`src/rtl/reg_write_sequencer.sv`:
```
// reg_write_sequencer
// Write-side controller for the latch-based CPU register file. A single-cycle request
// (register index plus 16-bit value) is turned into a DIN/W waveform with programmable
// setup, strobe and hold lengths. The written register is then read back and compared.
//
// Ports:
//   CLK       rising-edge system clock
//   RST       asynchronous active-high reset
//   REQ       write request, sampled only in IDLE
//   ADDR      target register index, sampled with REQ
//   DATA      value to write, sampled with REQ
//   DOUT_ALL  register outputs, register i at [16i+15:16i]
//   DIN       shared data bus to the registers
//   W         one-hot write strobes
//   BUSY      sequence in progress (SETUP..HOLD)
//   DONE      single-cycle completion pulse
//   ERR       readback mismatch or out-of-range ADDR, valid from DONE to next accept
module reg_write_sequencer #(
   parameter int unsigned NUM_REGS     = 8,
   parameter int unsigned SETUP_CYCLES = 1,
   parameter int unsigned PULSE_CYCLES = 1,
   parameter int unsigned HOLD_CYCLES  = 1
) (
   input  logic                     CLK,
   input  logic                     RST,
   input  logic                     REQ,
   input  logic [3:0]               ADDR,
   input  logic [15:0]              DATA,
   input  logic [16*NUM_REGS-1:0]   DOUT_ALL,
   output logic [15:0]              DIN,
   output logic [NUM_REGS-1:0]      W,
   output logic                     BUSY,
   output logic                     DONE,
   output logic                     ERR
);

   typedef enum logic [2:0] {StIdle, StSetup, StPulse, StHold, StFin} state_e;

   localparam logic [7:0] SetupLd  = 8'(SETUP_CYCLES - 1);
   localparam logic [7:0] PulseLd  = 8'(PULSE_CYCLES - 1);
   localparam logic [7:0] HoldLd   = 8'(HOLD_CYCLES - 1);
   localparam logic [4:0] NumRegsW = 5'(NUM_REGS);

   state_e                state_q, state_d;
   logic [7:0]            cnt_q, cnt_d;
   logic [3:0]            addr_q, addr_d;
   logic [15:0]           din_q, din_d;
   logic [NUM_REGS-1:0]   w_q, w_d;
   logic                  busy_q, busy_d;
   logic                  done_q, done_d;
   logic                  err_q, err_d;

   logic [15:0]           rd_data;
   logic                  addr_ok;

   // Readback mux; an out-of-range index reads as zero and is flagged through addr_ok.
   always_comb begin
      rd_data = 16'h0000;
      for (int i = 0; i < int'(NUM_REGS); i++) begin
         if (addr_q == 4'(i)) rd_data = DOUT_ALL[16*i +: 16];
      end
      addr_ok = ({1'b0, addr_q} < NumRegsW);
   end

   always_comb begin
      state_d = state_q;
      cnt_d   = cnt_q;
      addr_d  = addr_q;
      din_d   = din_q;
      err_d   = err_q;

      unique case (state_q)
         StIdle: begin
            if (REQ) begin
               addr_d  = ADDR;
               din_d   = DATA;
               cnt_d   = SetupLd;
               err_d   = 1'b0;
               state_d = StSetup;
            end
         end
         StSetup: begin
            if (cnt_q == 8'd0) begin
               cnt_d   = PulseLd;
               state_d = StPulse;
            end else begin
               cnt_d = cnt_q - 8'd1;
            end
         end
         StPulse: begin
            if (cnt_q == 8'd0) begin
               cnt_d   = HoldLd;
               state_d = StHold;
            end else begin
               cnt_d = cnt_q - 8'd1;
            end
         end
         StHold: begin
            if (cnt_q == 8'd0) begin
               // Register holds the written value by the last hold cycle.
               err_d   = !addr_ok || (rd_data != din_q);
               state_d = StFin;
            end else begin
               cnt_d = cnt_q - 8'd1;
            end
         end
         StFin: begin
            state_d = StIdle;
         end
         default: begin
            state_d = StIdle;
         end
      endcase

      // Outputs are decoded from the next state so they are registered, glitch-free.
      busy_d = (state_d == StSetup) || (state_d == StPulse) || (state_d == StHold);
      done_d = (state_d == StFin);
      w_d    = '0;
      if (state_d == StPulse) begin
         for (int i = 0; i < int'(NUM_REGS); i++) begin
            w_d[i] = (addr_q == 4'(i));
         end
      end
   end

   always_ff @(posedge CLK or posedge RST) begin
      if (RST) begin
         state_q <= StIdle;
         cnt_q   <= 8'd0;
         addr_q  <= 4'd0;
         din_q   <= 16'h0000;
         w_q     <= '0;
         busy_q  <= 1'b0;
         done_q  <= 1'b0;
         err_q   <= 1'b0;
      end else begin
         state_q <= state_d;
         cnt_q   <= cnt_d;
         addr_q  <= addr_d;
         din_q   <= din_d;
         w_q     <= w_d;
         busy_q  <= busy_d;
         done_q  <= done_d;
         err_q   <= err_d;
      end
   end

   assign DIN  = din_q;
   assign W    = w_q;
   assign BUSY = busy_q;
   assign DONE = done_q;
   assign ERR  = err_q;

endmodule

```
`config.mk`:
```
export PLATFORM = ihp-sg13g2
export DESIGN_NAME = reg_write_sequencer
export DESIGN_NICKNAME = d
export VERILOG_FILES = /design/src/rtl/reg_write_sequencer.sv
export SDC_FILE = /design/constraint.sdc
export NUM_CORES = 1
export LEC_CHECK = 0
export BUFFER_PORTS_ARGS = -buffer_cell sg13g2_buf_2
export CAP_MARGIN = 20
export CORE_UTILIZATION = 44
export CTS_BUF_LIST = sg13g2_buf_16
export CTS_CLUSTER_SIZE = 6
export DETAILED_ROUTE_END_ITERATION = 12
export GPL_ROUTABILITY_DRIVEN = 0
export GPL_TIMING_DRIVEN = 0
export PLACE_DENSITY = 0.79
export RECOVER_POWER = 25
export SLEW_MARGIN = 15
export SYNTH_ARGS = -nofsm -noshare
export SYNTH_HDL_FRONTEND = slang
export SYNTH_SLANG_ARGS = --single-unit
export TNS_END_PERCENT = 20
```
`constraint.sdc`:
```
create_clock -name CLK -period 1.3 [get_ports CLK]
set_input_delay 0.065 -clock CLK [delete_from_list [all_inputs] [get_ports CLK]]
set_output_delay 0.065 -clock CLK [all_outputs]
set_load 0.05 [all_outputs]
```
==> results of run 1 <==
## flip-flops by register name, indices dropped and copies added (netlist names)
register / flops
cnt_q: 8
addr_q: 4
BUSY: 1
DIN: 16
DONE: 1
ERR: 1
state_q: 2
W: 8
## cell families after synthesis
kind of cell	count (synthesis)	share of synthesized area
AND/OR/NAND/NOR	153	0.261
buffers and inverters	37	0.0750
XOR/XNOR	13	0.0332
flip-flops	41	0.353
AO/OA/AOI/OAI	72	0.131
multiplexers	45	0.147
## power by group through the flow
stage          Sequential [mW]  Combinational (mW)  Clock (mW)
2_1_floorplan             2.99                2.73           0
3_3_place_gp              2.59                4.13           0
3_5_place_dp              2.60                4.34           0
4_1_cts                   2.63                4.97        1.45
5_1_grt                   2.67                5.48        1.51
6_report                  2.62                5.17        1.44
## how the worst min path moves through the flow
stage           endpoint  cells after the start     from
2_1_floorplan     DIN[5]                      2  DATA[5]
3_3_place_gp   addr_q[0]                      3  ADDR[0]
3_5_place_dp   addr_q[0]                      3  ADDR[0]
4_1_cts        addr_q[0]                      3  ADDR[0]
5_1_grt           DIN[5]                      3  DATA[5]
6_report          DIN[5]                      3  DATA[5]
## worst register-to-register path, delay by kind of cell, from the launching register on
kind            cells  stage delay [ps]
simple gates        5              710
flops               1              230
buf+inv             2              170
mux                 1              160
xor+xnor            1              160
compound gates      1               90
## through the flow
step,instances,setup slack (ps),power [mW],hold WS [ps],cell area [um2]
global placement,538,-239,6.72,229,7290
global route,596,-457,9.66,72.3,8490
CTS,595,-286,9.05,52.9,8430
floorplan,361,9.73,5.72,161,5680
finish,596,-344,9.22,73.1,8490
detailed placement,566,-850,6.95,233,7490
## per-layer routing
layer	vias up	GRT usage
Metal3	183	0.162
Metal4	0	0.00521
Metal1	1795	-
Metal5	-	0
Metal2	1684	0.308
## cell usage after synthesis
cell type,number
nor3_2,5
a221oi_1,4
nand2_1,17
or2_2,1
a22oi_1,31
nor2b_1,17
and3_1,1
buf_16,1
nand2_2,3
or3_1,1
nand2b_2,1
a21oi_1,8
buf_1,7
inv_2,3
nor4_2,3
o21ai_1,26
nor2_2,4
dfrbpq_1,41
buf_2,6
mux4_1,1
and2_1,7
nand3b_1,5
inv_1,10
nor4_1,2
buf_4,4
nor2_1,19
nor3_1,13
xor2_1,8
or2_1,5
nor2b_2,4
or4_1,1
nand4_1,8
nand2b_1,19
nand3_1,17
a21o_1,2
xnor2_1,5
buf_8,6
mux2_1,44
a21oi_2,1
## final cells by class
class | count | area, um2
repair buffers | 221 | 2240
clock inverters | 7 | 38.1
multi-input cells | 283 | 3300
plain buffers | 22 | 397
clock buffers | 9 | 408
inverters | 13 | 78.0
flip-flops and latches | 41 | 2020
fillers | 606 | 3930
## what timing repair did
| action | in CTS | in global routing |
|---|---|---|
| pin swaps | 22 | 14 |
| setup buffers | 15 | 5 |
| setup endpoints to repair | 31 | 32 |
| resized for setup | 67 | 16 |
| hold endpoints to repair | 0 | 0 |
==> metrics.md, run 1 <==
| Metric | Value |
|---|---|
| Yosys warns | 1 |
| # clock sinks | a little over 40 |
| Initial DRT Pass Iterations | 5 |
| Final period utilization | 1.26 |
| Full die area | ~22000 um2 |
| Worst min path class | input pin to flop |
| Int Power | between 5 and 6 mW |
| Ports | 178 |
| Area share of the largest cell type after synthesis | 0.353 |
| RSZ-0062 raised after global routing | true |
| Failing checks | negative setup slack |
| Yosys cell types | 39 |
| Fin nets | 742 |
| Core area | between 10000 and 15000 um2 |
| Fin. Hold Viols | 0 |
| Main area contributors after synthesis | dfrbpq_1 35%, mux2_1 14%, a22oi_1 5.9% |
| CP Launch Type | flop |
| PortBufs | 177 |
| # hold bufs at CTS | 0 |
| Die width | roughly 150 um |
| Syn Nets | between 500 and 600 |
| Slew Limit Fails | 0 |
| ANT cells | 0 |
| Root buf cell | buf_16 |
| Worst Path Max Fanout | 8 |
| Critical path's largest stage delay | between 200 and 250 ps |
| Total gr overflow | 0 |
| Clk pwr share | 0.156 |
| Worst Max-Slew Pin Slew | ~270 ps |
| CTS tree | built |
| # Taps | 0 |
| Post-DR vias/cell | 6.14 |
| Clk_skew | roughly 3.8 ps |
| Initial antenna violation count | 0 |
| Metal4 Wirelength | between 1 and 1.5 mm |
| GR Util All Layers | 0.114 |
| Power per cell area | around 1100 nW/um2 |
| Critical path capture point | ERR |
| Worst-Skew Late Latency | between 150 and 200 ps |
| Synth area leader | dfrbpq_1 |
| Max-fanout violation count | 0 |
| Via count | about 3700 |
| Syn avg cell area | around 16 um2 |
| Max Root-Sink Buffers | 2 |
| RR Endpoint | ERR |
| Peak VDD IR | approximately 0.016 V |
| Number of max-cap violations | 0 |
| Post-DP HPWL | about 15 mm |
| Worst r2r src | addr_q[0] |
| Core Rows | 29 |
| Num CTS Buffers | 9 |
| Initial drt markers | about 390 |
| Fraction of layout cells with a size suffix above 1 | 0.440 |
| Cells after Synth | approximately 360 |
| Seq pwr share | 0.284 |
| Clock transition at path regs | roughly 20 ps |
| DRT Metal2 WL | between 10 and 15 mm |
| Comb pwr share | 0.560 |
| Max Clk Rate | 608 MHz |
| Total Wirelength | 18.8 mm |
| Crit path buffers/inverters | 2 |
| Req. time, crit path | ~1300 ps |
| P_sw | 3.27 mW |
| Initial core utilization | 0.458 |
| Most common cell after layout, fill and taps aside | buf_2 |
| Avg WL per Cell | 31.6 um |
| H-tree depth | 3 |
| Arr. time, crit path | ~1700 ps |
| Switching Share | 0.354 |
| Top layer in use | Metal4 |
| Fin util | 0.684 |
| Kind of critical path | flop to flop |
| Global-route wire length before repair | between 20 and 30 mm |
| Status | finished, violations left |
| CP Cell Sequence | buf_16 -> buf_16 -> mux2_1 -> nand3_1 -> nand4_1 -> xor2_1 -> nor4_2 -> nand4_1 -> nor4_2 -> a22oi_1 |
| Clock period minus worst slack | between 1500 and 2000 ps |
| Most frequent cells in the layout | 181 x buf_2, 44 x mux2_1, 35 x dfrbpq_1 |
| Nature of the critical path endpoint | flop |
| R2R setup slack | -340 ps |
| Syn-to-layout area delta | 49.3% |
| Vias in the first global route | ~3700 |
| Worst path slowest cell | dfrbpq_2 |
| #FFs+latches synth | 41 |
| Setup TNS | -1950 ps |
| Post-synthesis cell area | around 5700 um2 |
| Setup WS post-layout | -344 ps |
| Number of remaining DRC errors | 0 |
| Worst rel slew slack | 0.891 |
| Largest net degree at the start of global routing | 9 |
| Setup violations, final | 15 |
| Die Span Y | roughly 150 um |
| Lkg Pwr | around 320 nW |
| Antenna-violating nets left | 0 |
| Crit-path leading delay family | simple AND/OR/NAND/NOR gates |
| Metal3 routed WL | 7.53 mm |
| Worst Setup SP | addr_q[0] |
| Sequential element share of the synthesized area | 0.353 |
| R2r worst-path depth | 10 |
| Crit path depth | 10 |
Note: power is estimated with default switching activity, not from simulation.
==> run 2, diff against run 1 <==
--- a/config.mk
+++ b/config.mk
@@ -13,6 +13,7 @@
 export DETAILED_ROUTE_END_ITERATION = 12
 export GPL_ROUTABILITY_DRIVEN = 0
 export GPL_TIMING_DRIVEN = 0
+export HOLD_SLACK_MARGIN = 0.1
 export PLACE_DENSITY = 0.79
 export RECOVER_POWER = 25
 export SLEW_MARGIN = 15
==> run 2 against run 1 <==
The flow still finishes with violations (negative setup slack); core utilization rose by 2.6 points; final area is 3.8% higher; register-to-register slack got worse by 40 ps; sequential cell count unchanged; critical endpoint unchanged; largest cell class unchanged; highest routed layer is now Metal5.
==> metrics.md, run 2 (synthesis gave the netlist of run 1 again) <==
| Metric | Value |
|---|---|
| Core Rows | 29 |
| Slew Limit Fails | 0 |
| Initial antenna violation count | 0 |
| Total Wirelength | ~19 mm |
| Die width | between 100 and 150 um |
| Worst-Skew Late Latency | 160 ps |
| Syn-to-layout area delta | 55.1% |
| Ports | ~180 |
| Kind of critical path | flop to flop |
| Setup WS post-layout | -382 ps |
| GR Util All Layers | 0.117 |
| Peak VDD IR | 0.0146 V |
| H-tree depth | 3 |
| HP Start | DATA[1] |
| Arr. time, crit path | ~1700 ps |
| Worst min path class | input pin to flop |
| Lkg Pwr | ~310 nW |
| Initial DRT Pass Iterations | 5 |
| Req. time, crit path | 1330 ps |
| Number of remaining DRC errors | 0 |
| Via count | 3769 |
| PortBufs | 177 |
| Worst rel slew slack | 0.890 |
| Worst path slowest cell | dfrbpq_2 |
| Worst r2r src | addr_q[0] |
| Power per cell area | around 1100 nW/um2 |
| Most frequent cells in the layout | 183 x buf_2, 44 x mux2_1, 35 x dfrbpq_1 |
| Post-DR vias/cell | 6.13 |
| Antenna-violating nets left | 0 |
| ANT cells | 0 |
| Max Clk Rate | roughly 600 MHz |
| Clock period minus worst slack | approximately 1700 ps |
| Post-DP HPWL | ~15 mm |
| Number of max-cap violations | 0 |
| Final period utilization | 1.29 |
| Root buf cell | buf_16 |
| Vias in the first global route | 3791 |
| Failing checks | negative setup slack |
| Full die area | around 22000 um2 |
| Clock transition at path regs | 20 ps |
| Status | finished, violations left |
| Total gr overflow | 0 |
| Max-fanout violation count | 0 |
| Critical path's largest stage delay | 230 ps |
| Die Span Y | approximately 150 um |
| CTS tree | built |
| Fin. Hold Viols | 0 |
| Crit path buffers/inverters | 2 |
| Fin nets | approximately 760 |
| Total power draw | roughly 9.3 mW |
| Max reg flops | 16 |
| Nature of the critical path endpoint | flop |
| CP Launch Type | flop |
| CP Cell Sequence | buf_16 -> buf_16 -> mux2_1 -> nand3_1 -> nand4_1 -> xor2_1 -> nor4_2 -> nand4_1 -> nor4_2 -> a22oi_1 |
| # clock sinks | just over 40 |
| Global-route wire length before repair | 28.3 mm |
| Worst Max-Slew Pin Slew | approximately 280 ps |
| # Taps | 0 |
| Initial drt markers | 356 |
| Crit-path leading delay family | simple AND/OR/NAND/NOR gates |
| RSZ-0062 raised after global routing | true |
| Most common cell after layout, fill and taps aside | buf_2 |
| Avg WL per Cell | just over 30 um |
| Max Root-Sink Buffers | 2 |
| Worst Setup SP | addr_q[0] |
| Clk_skew | between 4 and 5 ps |
| Core area | about 12000 um2 |
| Worst Path Max Fanout | 8 |
| Placed Cells incl. Taps | 566 |
| Initial core utilization | 0.458 |
| Largest net degree at the start of global routing | 9 |
| Setup violations, final | 15 |
| Fraction of layout cells with a size suffix above 1 | 0.433 |
| Layout Cells excl Fill | 615 |
| Num CTS Buffers | 9 |
==> run 2: cell types whose count changed in the layout (fill, tap and decap cells not counted) <==
cell / before / now
nor2b_1: 15 / 14
dlygate4sd3_1: 0 / 19
buf_1: 34 / 32
nor2b_2: 6 / 7
nor3_2: 6 / 7
nor3_1: 12 / 11
buf_2: 181 / 183
==> run 2: timing repair <==
action,4_1_cts,5_1_grt
hold buffers,19,0
gates resized for setup,67,18
setup endpoints to repair,31,32
hold endpoints to repair,19,0
pin swaps,22,14
setup buffers,15,5
==> run 2: per-layer routing <==
layer	wire, um	track usage	vias to the layer above
Metal1	-	-	1834
Metal2	10300	0.321	1750
Metal3	7470	0.162	176
Metal4	1290	0.00521	9
Metal5	57	0	-
==> run 2: worst paths after layout <==
kind                                  to  slack, ps  cells past startpoint
worst max-delay path                 ERR       -380                     10
worst min-delay path              DIN[1]        110                      2
worst max register to register       ERR       -380                     10
worst min register to register  cnt_q[5]        300                      2
max in group asynchronous        DIN[15]        520                      5
min in group asynchronous       cnt_q[3]        410                      4
==> run 2: area by class of cell <==
class                   count  area [um2]
clock inverters             7        38.1
flip-flops and latches     41        2020
plain buffers              22         397
multi-input cells         283        3310
repair buffers            240        2560
clock buffers               9         408
inverters                  13        78.0
fillers                   583        3600
==> run 2: metrics by stage <==
step                 util  cell area (um2)  setup TNS (ps)  setup WS [ps]  hold slack (ps)
CTS                 0.704             8740           -1030           -286              106
detailed placement  0.603             7490           -4670           -850              233
global route        0.710             8810           -3380           -461              107
floorplan               -             5680               0           9.73              161
finish              0.710             8810           -1760           -382              112
global placement    0.587             7290            -719           -239              229
==> run 2: where the power goes <==
| part | internal (mW) | switching [mW] |
|---|---|---|
| clock network | 1.02 | 0.421 |
| logic | 2.61 | 2.61 |
| registers | 2.36 | 0.263 |
| total | 5.99 | 3.30 |
